==> config.mk <==
export PLATFORM = asap7
export DESIGN_NAME = ft600_device_responder
export DESIGN_NICKNAME = d
export VERILOG_FILES = /design/src/rtl/ft600_pkg.sv /design/src/rtl/ft600_sync_fifo.sv /design/src/rtl/ft600_device_responder.sv
export SDC_FILE = /design/constraint.sdc
export NUM_CORES = 1
export LEC_CHECK = 0
export BUFFER_PORTS_ARGS = -buffer_cell BUFx2_ASAP7_75t_R
export CORE_AREA = 1.2 1.2 27.4 27.6
export CORNER = BC
export CTS_CLUSTER_SIZE = 10
export DETAILED_ROUTE_END_ITERATION = 8
export DIE_AREA = 0 0 28.6 28.8
export PLACE_DENSITY = 0.83
export SYNTH_ARGS = -nofsm -noshare
export SYNTH_HDL_FRONTEND = slang
export SYNTH_SLANG_ARGS = --single-unit
==> constraint.sdc <==
# times in ps, capacitances in fF
create_clock -name clk -period 320 [get_ports clk]
set_input_delay 64 -clock clk [delete_from_list [all_inputs] [get_ports clk]]
set_output_delay 64 -clock clk [all_outputs]
set_load 1 [all_outputs]
==> src/rtl/ft600_pkg.sv <==
// Shared types for the FT600 245-mode responder: bus word layout and read-side FSM states.
package ft600_pkg;

  localparam int FT_DATA_W = 16;
  localparam int FT_BE_W   = 2;
  localparam int FT_WORD_W = FT_DATA_W + FT_BE_W;

  // Byte enables ride in the upper bits so {be, data} concatenations map directly.
  typedef struct packed {
    logic [FT_BE_W-1:0]   be;
    logic [FT_DATA_W-1:0] data;
  } ft_word_t;

  typedef enum logic [1:0] {
    RD_IDLE = 2'd0,
    RD_OE   = 2'd1,
    RD_DATA = 2'd2
  } rd_state_e;

endpackage

==> src/rtl/ft600_sync_fifo.sv <==
// First-word-fall-through synchronous FIFO with wrap-bit pointers.
// Push while full and pop while empty are ignored.
module ft600_sync_fifo #(
  parameter int AW = 4,
  parameter int W  = 18
) (
  input  logic         clk,
  input  logic         rst_n,
  input  logic         i_push,
  input  logic [W-1:0] i_wdata,
  input  logic         i_pop,
  output logic [W-1:0] o_rdata,
  output logic         o_full,
  output logic         o_empty,
  output logic         o_full_next
);

  localparam int DEPTH = 1 << AW;

  logic [W-1:0] r_mem [DEPTH];
  logic [AW:0]  r_wptr;
  logic [AW:0]  r_rptr;
  logic [AW:0]  w_wptr_nxt;
  logic [AW:0]  w_rptr_nxt;
  logic         w_push;
  logic         w_pop;

  assign o_full  = (r_wptr[AW] != r_rptr[AW]) && (r_wptr[AW-1:0] == r_rptr[AW-1:0]);
  assign o_empty = (r_wptr == r_rptr);

  assign w_push = i_push & ~o_full;
  assign w_pop  = i_pop & ~o_empty;

  assign w_wptr_nxt = r_wptr + {{AW{1'b0}}, w_push};
  assign w_rptr_nxt = r_rptr + {{AW{1'b0}}, w_pop};

  // Lets the owner register a flag that already reflects this edge's push/pop.
  assign o_full_next = (w_wptr_nxt[AW] != w_rptr_nxt[AW]) &&
                       (w_wptr_nxt[AW-1:0] == w_rptr_nxt[AW-1:0]);

  always_ff @(posedge clk or negedge rst_n) begin
    if (!rst_n) begin
      r_wptr <= '0;
      r_rptr <= '0;
    end else begin
      r_wptr <= w_wptr_nxt;
      r_rptr <= w_rptr_nxt;
    end
  end

  always_ff @(posedge clk) begin
    if (w_push) begin
      r_mem[r_wptr[AW-1:0]] <= i_wdata;
    end
  end

  assign o_rdata = r_mem[r_rptr[AW-1:0]];

endmodule

==> src/rtl/ft600_device_responder.sv <==
// Chip-side FT600 245-FIFO-mode responder: serves FPGA reads/writes on the bus
// from two internal FIFOs bridged to host-side valid/ready streams.
module ft600_device_responder
  import ft600_pkg::*;
#(
  parameter int D2F_AW = 4,
  parameter int F2D_AW = 4
) (
  input  logic                 clk,
  input  logic                 rst_n,
  input  logic [FT_DATA_W-1:0] host_in_data,
  input  logic [FT_BE_W-1:0]   host_in_be,
  input  logic                 host_in_valid,
  output logic                 host_in_ready,
  output logic [FT_DATA_W-1:0] host_out_data,
  output logic [FT_BE_W-1:0]   host_out_be,
  output logic                 host_out_valid,
  input  logic                 host_out_ready,
  input  logic [FT_DATA_W-1:0] ft_data_i,
  output logic [FT_DATA_W-1:0] ft_data_o,
  input  logic [FT_BE_W-1:0]   ft_be_i,
  output logic [FT_BE_W-1:0]   ft_be_o,
  output logic                 ft_data_oe,
  output logic                 ft_rxf_n,
  output logic                 ft_txe_n,
  input  logic                 ft_oe_n,
  input  logic                 ft_rd_n,
  input  logic                 ft_wr_n,
  output logic                 err_underrun,
  output logic                 err_overrun,
  output logic                 err_contention
);

  // Host streams: a word transfers on a rising edge where valid and ready are
  // both high; valid never waits on ready, and data is stable while valid.

  ft_word_t  w_d2f_wdata;
  ft_word_t  w_d2f_head;
  logic      w_d2f_full;
  logic      w_d2f_empty;
  logic      w_d2f_full_next;
  logic      w_d2f_push;
  logic      w_d2f_pop;

  ft_word_t  w_f2d_wdata;
  ft_word_t  w_f2d_head;
  logic      w_f2d_full;
  logic      w_f2d_empty;
  logic      w_f2d_full_next;
  logic      w_f2d_push;
  logic      w_f2d_pop;

  rd_state_e r_rd_state;
  logic      r_data_oe;
  logic      r_rxf_n;
  logic      r_txe_n;
  logic      r_host_in_ready;
  logic      r_err_underrun;
  logic      r_err_overrun;
  logic      r_err_contention;
  logic      w_rd_strobe;

  assign w_rd_strobe = (r_rd_state == RD_DATA) && !ft_rd_n;

  assign w_d2f_wdata = {host_in_be, host_in_data};
  assign w_d2f_push  = host_in_valid & r_host_in_ready & ~w_d2f_full;
  assign w_d2f_pop   = w_rd_strobe & ~w_d2f_empty;

  // A write seen while the FPGA also asserts oe_n is a bus fight and is dropped.
  assign w_f2d_wdata = {ft_be_i, ft_data_i};
  assign w_f2d_push  = !ft_wr_n & !r_txe_n & ft_oe_n & ~w_f2d_full;
  assign w_f2d_pop   = ~w_f2d_empty & host_out_ready;

  ft600_sync_fifo #(
    .AW (D2F_AW),
    .W  (FT_WORD_W)
  ) u_d2f_fifo (
    .clk         (clk),
    .rst_n       (rst_n),
    .i_push      (w_d2f_push),
    .i_wdata     (w_d2f_wdata),
    .i_pop       (w_d2f_pop),
    .o_rdata     (w_d2f_head),
    .o_full      (w_d2f_full),
    .o_empty     (w_d2f_empty),
    .o_full_next (w_d2f_full_next)
  );

  ft600_sync_fifo #(
    .AW (F2D_AW),
    .W  (FT_WORD_W)
  ) u_f2d_fifo (
    .clk         (clk),
    .rst_n       (rst_n),
    .i_push      (w_f2d_push),
    .i_wdata     (w_f2d_wdata),
    .i_pop       (w_f2d_pop),
    .o_rdata     (w_f2d_head),
    .o_full      (w_f2d_full),
    .o_empty     (w_f2d_empty),
    .o_full_next (w_f2d_full_next)
  );

  // The OE state is the one-cycle bus turnaround before data is valid to sample.
  always_ff @(posedge clk or negedge rst_n) begin
    if (!rst_n) begin
      r_rd_state <= RD_IDLE;
      r_data_oe  <= 1'b0;
    end else begin
      case (r_rd_state)
        RD_IDLE: begin
          if (!ft_oe_n) begin
            r_rd_state <= RD_OE;
            r_data_oe  <= 1'b1;
          end
        end
        RD_OE: begin
          if (!ft_oe_n) begin
            r_rd_state <= RD_DATA;
            r_data_oe  <= 1'b1;
          end else begin
            r_rd_state <= RD_IDLE;
            r_data_oe  <= 1'b0;
          end
        end
        RD_DATA: begin
          if (ft_oe_n) begin
            r_rd_state <= RD_IDLE;
            r_data_oe  <= 1'b0;
          end
        end
        default: begin
          r_rd_state <= RD_IDLE;
          r_data_oe  <= 1'b0;
        end
      endcase
    end
  end

  // rxf_n samples the settled empty flag, giving pushed data a cycle before it is
  // advertised; txe_n and host_in_ready track the post-edge fill so they never lag a fill.
  always_ff @(posedge clk or negedge rst_n) begin
    if (!rst_n) begin
      r_rxf_n         <= 1'b1;
      r_txe_n         <= 1'b1;
      r_host_in_ready <= 1'b0;
    end else begin
      r_rxf_n         <= w_d2f_empty;
      r_txe_n         <= w_f2d_full_next;
      r_host_in_ready <= ~w_d2f_full_next;
    end
  end

  always_ff @(posedge clk or negedge rst_n) begin
    if (!rst_n) begin
      r_err_underrun   <= 1'b0;
      r_err_overrun    <= 1'b0;
      r_err_contention <= 1'b0;
    end else begin
      if (w_rd_strobe && w_d2f_empty) begin
        r_err_underrun <= 1'b1;
      end
      if (!ft_wr_n && r_txe_n) begin
        r_err_overrun <= 1'b1;
      end
      if (!ft_oe_n && !ft_wr_n) begin
        r_err_contention <= 1'b1;
      end
    end
  end

  assign ft_data_oe = r_data_oe;
  assign ft_data_o  = (r_data_oe && !w_d2f_empty) ? w_d2f_head.data : '0;
  assign ft_be_o    = (r_data_oe && !w_d2f_empty) ? w_d2f_head.be : '0;
  assign ft_rxf_n   = r_rxf_n;
  assign ft_txe_n   = r_txe_n;

  assign host_in_ready  = r_host_in_ready;
  assign host_out_valid = ~w_f2d_empty;
  assign host_out_data  = w_f2d_head.data;
  assign host_out_be    = w_f2d_head.be;

  assign err_underrun   = r_err_underrun;
  assign err_overrun    = r_err_overrun;
  assign err_contention = r_err_contention;

endmodule

==> results of run 1 <==
## per-stage QoR
stage               cells  setup TNS, ps  instance area (um^2)
global route         3699          -1581                 468.6
detailed placement   3516              0                 423.0
finish               3699          -1290                 468.6
CTS                  3686          -1181                 465.8
global placement     3516              0                 423.0
floorplan            3367              0                 420.7
## cells by family after synthesis
logic type / after synthesis / synth area share
buffers and inverters: 609 / 0.08985
XOR/XNOR: 42 / 0.01627
other: 1 / 0.0001043
flip-flops: 605 / 0.4266
AND/OR/NAND/NOR: 1093 / 0.2319
adder cells (fa/ha/maj): 1 / 0.0003128
AO/OA/AOI/OAI: 988 / 0.2349
## synth_stat cells
cell	n
OA21x2_ASAP7_75t_R	256
NOR2x1_ASAP7_75t_R	242
OAI21x1_ASAP7_75t_R	4
AOI221x1_ASAP7_75t_R	1
TIEHIx1_ASAP7_75t_R	1
AO21x2_ASAP7_75t_R	11
BUFx2_ASAP7_75t_R	223
MAJx2_ASAP7_75t_R	1
AND5x1_ASAP7_75t_R	3
OR3x1_ASAP7_75t_R	110
AND2x2_ASAP7_75t_R	17
BUFx12f_ASAP7_75t_R	3
BUFx6f_ASAP7_75t_R	14
NAND3x1_ASAP7_75t_R	3
AOI21x1_ASAP7_75t_R	2
AO21x1_ASAP7_75t_R	443
AND4x2_ASAP7_75t_R	3
AND4x1_ASAP7_75t_R	7
OA22x2_ASAP7_75t_R	1
XOR2x2_ASAP7_75t_R	13
OA211x2_ASAP7_75t_R	270
XNOR2x2_ASAP7_75t_R	23
XOR2x1_ASAP7_75t_R	6
BUFx4f_ASAP7_75t_R	5
DFFASRHQNx1_ASAP7_75t_R	29
INVx1_ASAP7_75t_R	316
OR5x1_ASAP7_75t_R	5
NAND2x1_ASAP7_75t_R	475
BUFx3_ASAP7_75t_R	48
AND3x1_ASAP7_75t_R	210
DFFHQNx1_ASAP7_75t_R	576
NAND3x2_ASAP7_75t_R	1
AND2x4_ASAP7_75t_R	1
OR4x1_ASAP7_75t_R	4
NAND2x2_ASAP7_75t_R	12
## repair_timing
action                                  CTS  global route
cloned                                   45             7
endpoints found under the setup margin   37            46
gates resized for setup                 213            53
pin swaps                               115            71
setup buffers                            38            15
## registers in the layout, indices dropped and copies added, names as in the netlist, 2 cells and up
| register | cells |
|---|---|
| r_rd_state | 2 |
| u_d2f_fifo.r_mem | 288 |
| u_d2f_fifo.r_rptr | 5 |
| u_d2f_fifo.r_wptr | 5 |
| u_f2d_fifo.r_mem | 288 |
| u_f2d_fifo.r_rptr | 5 |
| u_f2d_fifo.r_wptr | 5 |
## routing by layer
metal	routed length [um]	up-vias
M5	324	2
M7	0	-
M2	3124	16320
M4	1435	293
M1	-	11230
M6	0	0
M3	5144	2490
## power breakdown
part,leakage [nW],internal [W],switching [W]
registers,88.3,0.00540,0.000977
logic,191,0.00510,0.00396
clock network,23.6,0.00200,0.00125
total,303,0.0125,0.00619
## cell type report
cell class | count | area (um^2)
Fill cell | 3046 | 215.9
Timing Repair Buffer | 295 | 38.33
Sequential cell | 605 | 179.0
Tie cell | 29 | 1.268
Clock buffer | 81 | 22.56
Inverter | 316 | 14.01
Multi-Input combinational cell | 2124 | 204.4
Clock inverter | 6 | 1.925
Tap cell | 243 | 7.086
## final timing paths
check | end | cells past startpoint | slack, ps
max | ft_data_o[6] | 9 | -44
min | err_overrun | 1 | 1
max reg2reg | host_in_ready | 11 | -3
min reg2reg | err_underrun | 1 | 39
max in group asynchronous | ft_rxf_n | 1 | 260
min in group clk | err_overrun | 3 | 7
## worst register-to-register path, stage by stage, from the launching register on
cell                     delay, ps
DFFASRHQNx1_ASAP7_75t_R         46
BUFx6f_ASAP7_75t_R              19
BUFx3_ASAP7_75t_R               15
BUFx4f_ASAP7_75t_R              13
BUFx3_ASAP7_75t_R               15
XOR2x2_ASAP7_75t_R              20
OR5x1_ASAP7_75t_R               44
BUFx3_ASAP7_75t_R               35
NAND2x1_ASAP7_75t_R             27
XOR2x2_ASAP7_75t_R              31
XNOR2x2_ASAP7_75t_R             25
OR5x1_ASAP7_75t_R               26
==> summary.txt, run 1 <==
Global routing
  • Layer with the highest usage: M3
  • M4 track utilization from global routing: 0.03457
  • Pin count of the biggest net entering global routing: 55
  • Global-route wire length before repair: 15.09 mm
  • GR Layer Usage M3: 0.3092
  • Via count of the first global-routing pass: between 20000 and 30000
  • Overall overflow remaining after global route: 0
  • Overall routing resource usage: 0.1411
  • Global routing M2 resource utilization: 0.3081

Yosys
  • Ys Warns: 1
  • Post-synthesis cell count: 3339
  • Share of the synthesized area in the top cell type: 0.4004
  • Post-synthesis cell area: ~420 um^2
  • Top cell type by total area after synthesis: DFFHQNx1_ASAP7_75t_R
  • Part of the Yosys area used for sequential elements: 0.4266
  • Yosys cell types: 35
  • Most area-consuming cells after synthesis: DFFHQNx1_ASAP7_75t_R 40%, NAND2x1_ASAP7_75t_R 9.9%, AO21x1_ASAP7_75t_R 9.2%
  • Mean instance size in the synthesized netlist: 0.1256 um^2
  • #FFs+latches synth: 605

Run status
  • Result of the run: finished with violations
  • Violations in the final reports: negative setup slack

Floorplanning
  • Die X-Extent: 28.60 um
  • Placement Rows: 97
  • Y dimension of the die: 28.80 um
  • Area enclosed by the die boundary: 823.7 um^2
  • Placeable core region: 684.5 um^2
  • Initial cell density of the core: 0.6128
  • Count of boundary I/O pins: a little under 90

Timing
  • Number of setup violations in the final report: 38
  • Worst hold margin: 0.9802 ps
  • Actual slew at the worst max-slew pin: around 130 ps
  • Clock skew: slightly below 9 ps
  • Fin crit share: 1.136
  • Worst Slack Setup Final: -43.58 ps
  • Final-report max-slew violation count: 0
  • Maximum achievable frequency: ~2800 MHz
  • Count of final hold-check violations: 0
  • Setup repair after global routing missed its margin: yes
  • Final critical-path required period: approximately 360 ps
  • Slew margin rel.: 0.5911

Critical path
  • Start point of the critical path: u_d2f_fifo.r_rptr[0]
  • Chain of cells forming the critical path: BUFx6f > BUFx12f > BUFx12f > BUFx16f > OA211x2 > OR3x1 > OA211x2 > OA21x2 > BUFx3
  • Largest fanout of any net on the critical path: 6
  • Arrival time of data at the critical path endpoint: 300 ps
  • Slowest cell on the critical path: DFFASRHQNx1_ASAP7_75t_R
  • Startpoint of the worst register-to-register path: u_d2f_fifo.r_rptr[0]
  • Maximum single-stage delay on the critical path: 46 ps
  • Cell type group with the largest total delay on the critical path: buffers and inverters
  • Setup Crit Path Kind: register to primary output
  • Kind of start point of the critical path: register
  • Crit end category: primary output
  • Critical path required time: between 200 and 300 ps
  • CP bufs+invs: 5

Route
  • Vias per inst: 8.198
  • DRT Pass-1 Iters: 5
  • DRC marker count from the first detailed-route iteration: approximately 840
  • Via count: between 30000 and 40000
  • WL per Instance: approximately 2.7 um
  • Antenna viol nets, final: 0
  • Final routed wirelength across all metal layers: 10.03 mm
  • Number of remaining DRC errors: 0

Clock network
  • Hold buffers post-CTS: 0
  • Skew-Pair Late Insertion Delay: 77 ps
  • CTS sink count: 605
  • Root buf cell: BUFx8_ASAP7_75t_R
  • Clock slew at the register clock pins of the worst setup and hold paths: 9 ps
  • Clock tree from TritonCTS: done
  • Maximum level of the CTS H-tree: 3
  • Buffer levels on the longest clock path: 3
  • Cts bufs inserted: 70

Pwr
  • Peak supply drop: 14180 uV
  • PwrDens: 39880 nW/um^2
  • Post-route total power: 0.01869 W
  • Leakage power: 303.2 nW

Cells and area
  • Nets: 3484
  • Number of antenna diodes: 0
  • Most frequent cells in the layout: 576 x DFFHQNx1_ASAP7_75t_R, 451 x NAND2x1_ASAP7_75t_R, 435 x AO21x1_ASAP7_75t_R
  • Proportion of layout cells with a drive suffix above 1: 0.2989
  • Utilization after layout: 0.6845
  • Relative area change from synthesis to final layout: 11.71%
  • Leading cell type in the layout, fill and taps excluded: DFFHQNx1_ASAP7_75t_R

Place
  • Setup WS pre-CTS: 25.45 ps
  • Number of input and output port buffers inserted: 86
  • Half-perimeter wire length after detailed placement: 5.901 mm
  • Final Wtd Congestion: 0.5971

Job
  • Count of maximum capacitance violations: 0

Min path
  • Hold crit path type: input port to async pin
(Power assumes the default switching activity.)
==> run 2, diff against run 1 <==
ABC_AREA = 1   (was default)
BUFFER_PORTS_ARGS = default   (was -buffer_cell BUFx2_ASAP7_75t_R)
CORE_AREA = 1.2 1.2 26.9 27.1   (was 1.2 1.2 27.4 27.6)
DIE_AREA = 0 0 28.1 28.3   (was 0 0 28.6 28.8)
DONT_BUFFER_PORTS = 1   (was default)
==> run 2 against run 1 <==
  * The flow still finishes with violations (negative setup slack)
  * Combinational power is 5.4% lower
  * Cell count is 6.5% lower
  * Worst hold slack better by 4.5 ps
  * Sequential power is 3% lower
  * Total power is 3.7% lower
  * Global-route usage hardly changed
  * Synthesized cell count is 6.8% lower
  * Clock-buffer cell count stayed put
  * Wire length is 2.4% lower
  * First-iteration DRC count is 20% lower
  * Critical endpoint is now host_out_data[2]
==> summary.txt, run 2 <==
Yosys
  • Count leader, synth: AO21x1_ASAP7_75t_R
  • Mean instance size in the synthesized netlist: 0.1319 um^2 (+5.0%)
  • Most area-consuming cells after synthesis: DFFHQNx1_ASAP7_75t_R 41%, AO21x1_ASAP7_75t_R 15%, OA21x2_ASAP7_75t_R 14%
  • Top cell type by total area after synthesis: DFFHQNx1_ASAP7_75t_R
  • Main synth FF type: DFFHQNx1_ASAP7_75t_R
  • XOR/XNOR Fraction of Synth Area: 0.01748 (+0.001210)
  • Post-synthesis cell count: 3112 (-6.8%)
  • Post-synthesis adder-cell area fraction: 0.0003197 (+0.000006867)
  • Dominant combinational cell family by area after synthesis: compound AO/OA/AOI/OAI gates
  • Ys Warns: 1 (unchanged)
  • Yosys cell types: 31 (-11%)
  • Fraction of the mapped netlist area in compound gates: 0.3087 (+0.07378)
  • Basic-gate share of the synthesized area counting and, or, nand and nor cells: 0.1740 (-0.05792)
  • Most numerous cell types in the synthesized netlist: 692 x AO21x1_ASAP7_75t_R, 582 x NAND2x1_ASAP7_75t_R, 576 x DFFHQNx1_ASAP7_75t_R
  • Share of the synthesized area in the top cell type: 0.4092 (+0.008790)
  • Post-synthesis cell area: 410.5 um^2 (-2.1%)
  • #FFs+latches synth: 605 (unchanged)
  • Part of the Yosys area used for sequential elements: 0.4360 (+0.009365)
  • Proportion of register bits with asynchronous set or reset after synthesis: 0.04793 (unchanged)

Pwr
  • Power share of the sequential group: 0.344 (+0.003)
  • Leakage power: 287.8 nW (-5.1%)
  • Clock network power share: 0.179 (+0.005)
  • Total net switching power: 0.005982 W (-3.3%)
  • Internal power contribution: 0.01201 W (-4.0%)
  • Peak supply drop: 11800 uV (-17%)
  • Post-route total power: 0.01799 W (-3.7%)
  • Share of total power in combinational logic: 0.477 (-0.008)
  • PwrDens: 39500 nW/um^2 (-0.97%)
  • Net switching share of the total power: 0.3326 (+0.001496)

Clock network
  • Cts bufs inserted: 70 (unchanged)
  • Maximum level of the CTS H-tree: 3 (unchanged)
  • CTS sink count: 605 (unchanged)
  • Root buf cell: BUFx8_ASAP7_75t_R
  • Skew-Pair Late Insertion Delay: 75 ps (-2 ps)
  • Buffer levels on the longest clock path: 3 (unchanged)
  • Clock tree from TritonCTS: done
  • Clock slew at the register clock pins of the worst setup and hold paths: 9 ps (about the same)

Timing
  • Number of setup violations in the final report: 36 (-5.3%)
  • Clock skew: 7.077 ps (-1.758 ps)
  • Final-report max-slew violation count: 0 (unchanged)
  • Setup repair after global routing missed its margin: yes
  • Actual slew at the worst max-slew pin: 110.5 ps (-20.38 ps)
  • Worst hold margin: 5.517 ps (+4.537 ps)
  • Worst Slack Setup Final: -17.00 ps (+26.59 ps)
  • Final critical-path required period: 337.0 ps (-26.59 ps)
  • Maximum achievable frequency: 2967 MHz (+7.9%)
  • Count of final hold-check violations: 0 (unchanged)
  • Fin crit share: 1.053 (-0.08308)
  • Slew margin rel.: 0.6548 (+0.06369)

Cells and area
  • Relative area change from synthesis to final layout: 10.95%
  • Most frequent cells in the layout: 691 x AO21x1_ASAP7_75t_R, 582 x NAND2x1_ASAP7_75t_R, 576 x DFFHQNx1_ASAP7_75t_R
  • Number of antenna diodes: 0 (unchanged)
  • Post-route design area: 455.4 um^2 (-2.8%)
  • Leading cell type in the layout, fill and taps excluded: AO21x1_ASAP7_75t_R
  • Nets: 3248 (-6.8%)
  • Final cell count without fillers: 3459 (-6.5%)
  • Proportion of layout cells with a drive suffix above 1: 0.3108 (+0.01187)

Route
  • Final routed wirelength across all metal layers: 9.783 mm (-2.4%)
  • Antenna viol nets, final: 0 (unchanged)
  • DRT Pass-1 Iters: 4 (-1)
  • Vias per inst: 8.385 (+2.3%)
  • DRC marker count from the first detailed-route iteration: 664 (-20%)
  • Routed length on M3: 4.605 mm (-10%)
  • M2 Wirelength: 3.323 mm (+6.4%)
  • Via count: 29000 (-4.4%)
  • WL per Instance: 2.828 um (+4.3%)
  • M4 routed wirelength: 1.657 mm (+15%)
  • Number of remaining DRC errors: 0 (unchanged)

Global routing
  • Global-route wire length before repair: 14.44 mm (-4.3%)
  • Via count of the first global-routing pass: 25880 (-6.3%)
  • Overall overflow remaining after global route: 0 (unchanged)
  • Pin count of the biggest net entering global routing: 45 (-18%)
  • Overall routing resource usage: 0.1409 (-0.0002241)

Min path
  • Hold crit path type: input port to async pin

Critical path
  • Setup Crit Path Kind: register to primary output
  • Chain of cells forming the critical path: BUFx6f > INVx11 > BUFx6f > BUFx12f > AO21x1 > AO21x1 > AND3x1 > NOR2x1 > AO32x1
  • Largest fanout of any net on the critical path: 15 (+9)
  • Arrival time of data at the critical path endpoint: 273 ps (-27 ps)
  • CP bufs+invs: 4 (-1)
  • Crit end category: primary output
  • Kind of start point of the critical path: register
  • Critical path required time: 256 ps (about the same)
  • Cell type group with the largest total delay on the critical path: buffers and inverters
  • Slowest cell on the critical path: DFFASRHQNx1_ASAP7_75t_R
  • Maximum single-stage delay on the critical path: 41 ps (-4 ps)

Place
  • Half-perimeter wire length after detailed placement: 5.539 mm (-6.1%)
  • Cell area after placement: 410.3 um^2 (-3.0%)
  • Number of instances in the placed design: 3232 (-8.1%)
  • Setup WS pre-CTS: 34.14 ps (+8.698 ps)
  • Number of input and output port buffers inserted: 0 (-100%)
  • Final Wtd Congestion: 0.5710 (-4.4%)

Run status
  • Violations in the final reports: negative setup slack
  • Result of the run: finished with violations

Floorplanning
  • Initial cell density of the core: 0.6239 (+0.01106)
  • Y dimension of the die: 28.30 um (-1.7%)
  • Count of boundary I/O pins: 87 (unchanged)
  • Area enclosed by the die boundary: 795.2 um^2 (-3.5%)
  • Placeable core region: 657.9 um^2 (-3.9%)
  • Placement Rows: 95 (-2.1%)
  • Die X-Extent: 28.10 um (-1.7%)

Job
  • Count of maximum capacitance violations: 0 (unchanged)
## run 2: kinds of logic after synthesis
logic type / Yosys count
DFF: 605
xor gates and xnor gates: 44
AOI/OAI and AO/OA: 1317
adders and majority gates: 1
buffers and inverters: 366
and+or+nand+nor: 778
other: 1
## run 2: through the flow
stage	util	TNS [ps]
after global routing	0.6922	-727.4
after floorplan	-	0
final	0.6922	-374.8
after global placement	0.6236	0
after CTS	0.6832	-338.4
after detailed placement	0.6236	0
## run 2: path summary, 6_finish.rpt
path	start	end	slack, ps	cells past startpoint
setup / recovery	u_f2d_fifo.r_rptr[0]	host_out_data[2]	-17	9
min in group clk	ft_data_i[0]	u_f2d_fifo.r_mem[12][0]	6	3
hold reg to reg	r_rd_state[0]	r_rd_state[0]	44	1
hold / removal	rst_n	err_overrun	6	1
setup reg to reg	u_f2d_fifo.r_rptr[0]	u_f2d_fifo.r_mem[2][12]	2	13
max in group asynchronous	rst_n	ft_rxf_n	263	1
## run 2: final cells by class
cell class | instances | area, um^2
Clock buffer | 81 | 22.31
Clock inverter | 7 | 2.012
Sequential cell | 605 | 179.0
Timing Repair Buffer | 250 | 32.86
Fill cell | 3098 | 202.5
Tap cell | 238 | 6.940
Tie cell | 29 | 1.268
Inverter | 107 | 5.176
Multi-Input combinational cell | 2140 | 205.7
Timing Repair inverter | 2 | 0.1750
## run 2: power groups by stage
stage          clock (W)  combinational (W)  sequential [W]
6_report         0.00322            0.00857         0.00620
5_1_grt          0.00332            0.00884         0.00626
4_1_cts          0.00322            0.00822         0.00619
3_5_place_dp           0            0.00744         0.00627
3_3_place_gp           0            0.00736         0.00625
2_1_floorplan          0            0.00678         0.00617
## run 2: what timing repair did
action	CTS	global route
gates resized for setup	142	47
setup buffers	23	31
setup endpoints to repair	36	81
pin swaps	31	50
hold buffers	40	0
cloned	33	15
hold endpoints to repair	562	0
## run 2: layer usage
layer  global-route usage  vias to the layer above  part of all wire
M1                      -                    10550                 -
M2                 0.3437                    15870              0.34
M3                 0.2771                     2382              0.47
M4                0.04390                      199              0.17
M5                0.02439                        2             0.020
M6                      0                        0                 0
M7                      0                        -                 0
==> run 3, diff against run 2 <==
CAP_MARGIN = 30   (was default)
PLACE_DENSITY = 0.86   (was 0.83)
==> run 3 against run 2 <==
  * The flow still finishes with violations (negative setup slack)
  * Critical path depth fell by 2
  * Via count fell by 1.1%
  * Clock-buffer cell count did not move
  * Worst hold slack got worse by 1.8 ps
  * Cell area fell by 1.8%
  * Combinational power fell by 4.9%
  * Sequential cell count did not move
==> summary.txt, run 3 (synthesized netlist as in run 2, its figures left out) <==
Run status
  • Result of the run: finished with violations
  • Violations in the final reports: negative setup slack

Place
  • Setup WS pre-CTS: 19.77 ps (-14.38 ps)
  • Number of input and output port buffers inserted: 0 (unchanged)
  • Final Wtd Congestion: 0.5844 (+2.3%)
  • Cell area after placement: 409.5 um^2 (-0.20%)
  • Number of instances in the placed design: 3222 (-0.31%)
  • Half-perimeter wire length after detailed placement: 5.473 mm (-1.2%)

Timing
  • Setup repair after global routing missed its margin: yes
  • Slew margin rel.: 0.6524 (-0.002406)
  • Fin crit share: 1.063 (+0.009657)
  • Clock skew: 8.723 ps (+1.646 ps)
  • Setup TNS: -450.2 ps (-75.40 ps)
  • Number of setup violations in the final report: 36 (unchanged)
  • Final critical-path required period: 340.1 ps (+3.090 ps)
  • Count of final hold-check violations: 0 (unchanged)
  • Worst Slack Setup Final: -20.09 ps (-3.090 ps)
  • Final-report max-slew violation count: 0 (unchanged)
  • Maximum achievable frequency: 2940 MHz (-0.91%)
  • Actual slew at the worst max-slew pin: 111.2 ps (+0.7701 ps)

Cells and area
  • Area occupied by multi-input gates: 205.6 um^2 (about the same)
  • Relative area change from synthesis to final layout: 8.987%
  • Nets: 3185 (-1.9%)
  • Total of fill cells in the finished design: 3002 (-3.1%)
  • Leading cell type in the layout, fill and taps excluded: AO21x1_ASAP7_75t_R
  • Proportion of layout cells with a drive suffix above 1: 0.2953 (-0.01546)
  • Area occupied by registers: 179.0 um^2 (unchanged)
  • Number of antenna diodes: 0 (unchanged)
  • Final cell count without fillers: 3394 (-1.9%)
  • Post-route design area: 447.3 um^2 (-1.8%)
  • Most frequent cells in the layout: 690 x AO21x1_ASAP7_75t_R, 582 x NAND2x1_ASAP7_75t_R, 576 x DFFHQNx1_ASAP7_75t_R

Route
  • DRT Pass-1 Iters: 4 (unchanged)
  • Via count: 28690 (-1.1%)
  • Vias per inst: 8.453 (+0.82%)
  • M2 Wirelength: 3.177 mm (-4.4%)
  • Routed length on M3: 4.564 mm (-0.89%)
  • M4 routed wirelength: 1.488 mm (-10%)
  • Number of remaining DRC errors: 0 (unchanged)
  • WL per Instance: 2.798 um (-1.1%)
  • Antenna viol nets, final: 0 (unchanged)
  • DRC marker count from the first detailed-route iteration: 617 (-7.1%)
  • Final routed wirelength across all metal layers: 9.496 mm (-2.9%)

Critical path
  • Critical path required time: 256 ps (about the same)
  • Setup Crit Path Kind: register to primary output
  • Crit end category: primary output
  • Largest fanout of any net on the critical path: 29 (+14)
  • Slowest cell on the critical path: DFFASRHQNx1_ASAP7_75t_R
  • Chain of cells forming the critical path: BUFx6f > BUFx10 > AO21x1 > AO21x1 > AO21x1 > NAND2x1 > AO22x1
  • Kind of start point of the critical path: register
  • Arrival time of data at the critical path endpoint: 276 ps (+3 ps)
  • Maximum single-stage delay on the critical path: 46 ps (+5 ps)
  • Most numerous cell on the critical path: AO21x1_ASAP7_75t_R

Pwr
  • Peak supply drop: 11750 uV (-0.40%)
  • Leakage power: 280.3 nW (-2.6%)
  • PwrDens: 39390 nW/um^2 (-0.26%)

Clock network
  • Maximum level of the CTS H-tree: 3 (unchanged)
  • Buffer levels on the longest clock path: 3 (unchanged)
  • Skew-Pair Late Insertion Delay: 77 ps (+2 ps)
  • Cts bufs inserted: 70 (unchanged)
  • Clock tree from TritonCTS: done
  • Root buf cell: BUFx8_ASAP7_75t_R
  • CTS sink count: 605 (unchanged)
  • Clock slew at the register clock pins of the worst setup and hold paths: 10 ps (about the same)

Floorplanning
  • Placement Rows: 95 (unchanged)
  • Y dimension of the die: 28.30 um (unchanged)
  • Area enclosed by the die boundary: 795.2 um^2 (unchanged)
  • Die X-Extent: 28.10 um (unchanged)
  • Initial cell density of the core: 0.6239 (unchanged)
  • Count of boundary I/O pins: 87 (unchanged)
  • Placeable core region: 657.9 um^2 (unchanged)

Global routing
  • Pin count of the biggest net entering global routing: 73 (+62%)
  • Overall overflow remaining after global route: 0 (unchanged)
  • Via count of the first global-routing pass: 25980 (+0.36%)
  • Global-route wire length before repair: 14.19 mm (-1.7%)
  • Overall routing resource usage: 0.1380 (-0.002884)

Min path
  • Hold crit path type: input port to async pin

Job
  • Count of maximum capacitance violations: 0 (unchanged)
run 3: power by group:
part	leakage, nW	total [W]	internal, W	switching (W)
registers	84.5	0.00621	0.00528	0.000931
logic	172	0.00815	0.00445	0.00370
clock network	23.9	0.00326	0.00203	0.00124
total	280	0.0176	0.0118	0.00587
run 3: timing repair:
| item | CTS | global route |
|---|---|---|
| cloned | 17 | 6 |
| setup buffers | 19 | 4 |
| pin swaps | 27 | 21 |
| endpoints found under the hold margin | 562 | 0 |
| resized for setup | 119 | 19 |
| hold buffers | 41 | 0 |
| endpoints found under the setup margin | 36 | 36 |
run 3: area by class of cell:
class | count | area share
Clock buffer | 81 | 0.05097
Tap cell | 238 | 0.01551
Inverter | 107 | 0.01151
Multi-Input combinational cell | 2140 | 0.4596
Clock inverter | 5 | 0.004107
Tie cell | 29 | 0.002836
Timing Repair Buffer | 186 | 0.05466
Timing Repair inverter | 3 | 0.0007496
Sequential cell | 605 | 0.4000
run 3: path summary, 6_finish.rpt:
| check | end | depth (start not counted) | start | slack (ps) |
|---|---|---|---|---|
| setup / recovery | host_out_data[4] | 7 | u_f2d_fifo.r_rptr[0] | -20 |
| hold / removal | u_f2d_fifo.r_rptr[2] | 1 | rst_n | 4 |
| setup reg to reg | u_d2f_fifo.r_mem[4][1] | 12 | u_d2f_fifo.r_rptr[0] | 9 |
| hold reg to reg | r_rd_state[0] | 1 | r_rd_state[0] | 44 |
| max in group asynchronous | ft_rxf_n | 1 | rst_n | 264 |
| min in group clk | u_f2d_fifo.r_mem[12][6] | 3 | ft_data_i[6] | 6 |
run 3: critical path, delay by kind of cell, from the launching register on:
kind,cells,cell delay [ps]
AOI/OAI and AO/OA,4,74
buffers and inverters,2,51
DFF,1,46
and+or+nand+nor,1,10
run 3: stage by stage:
step,utilization,total power (W),hold WS (ps)
after global placement,0.6224,0.01355,42.84
after global routing,0.6799,0.01805,1.171
after floorplan,-,0.01294,38.21
after detailed placement,0.6224,0.01367,43.71
after CTS,0.6773,0.01744,0.4604
final,0.6799,0.01762,3.742
run 3: metal layers:
metal,track usage,part of all wire,up-vias
M6,0,0,0
M1,-,-,10430
M4,0.04495,0.16,273
M2,0.3222,0.33,15630
M5,0.02645,0.028,6
M7,0,0,-
M3,0.2800,0.48,2355
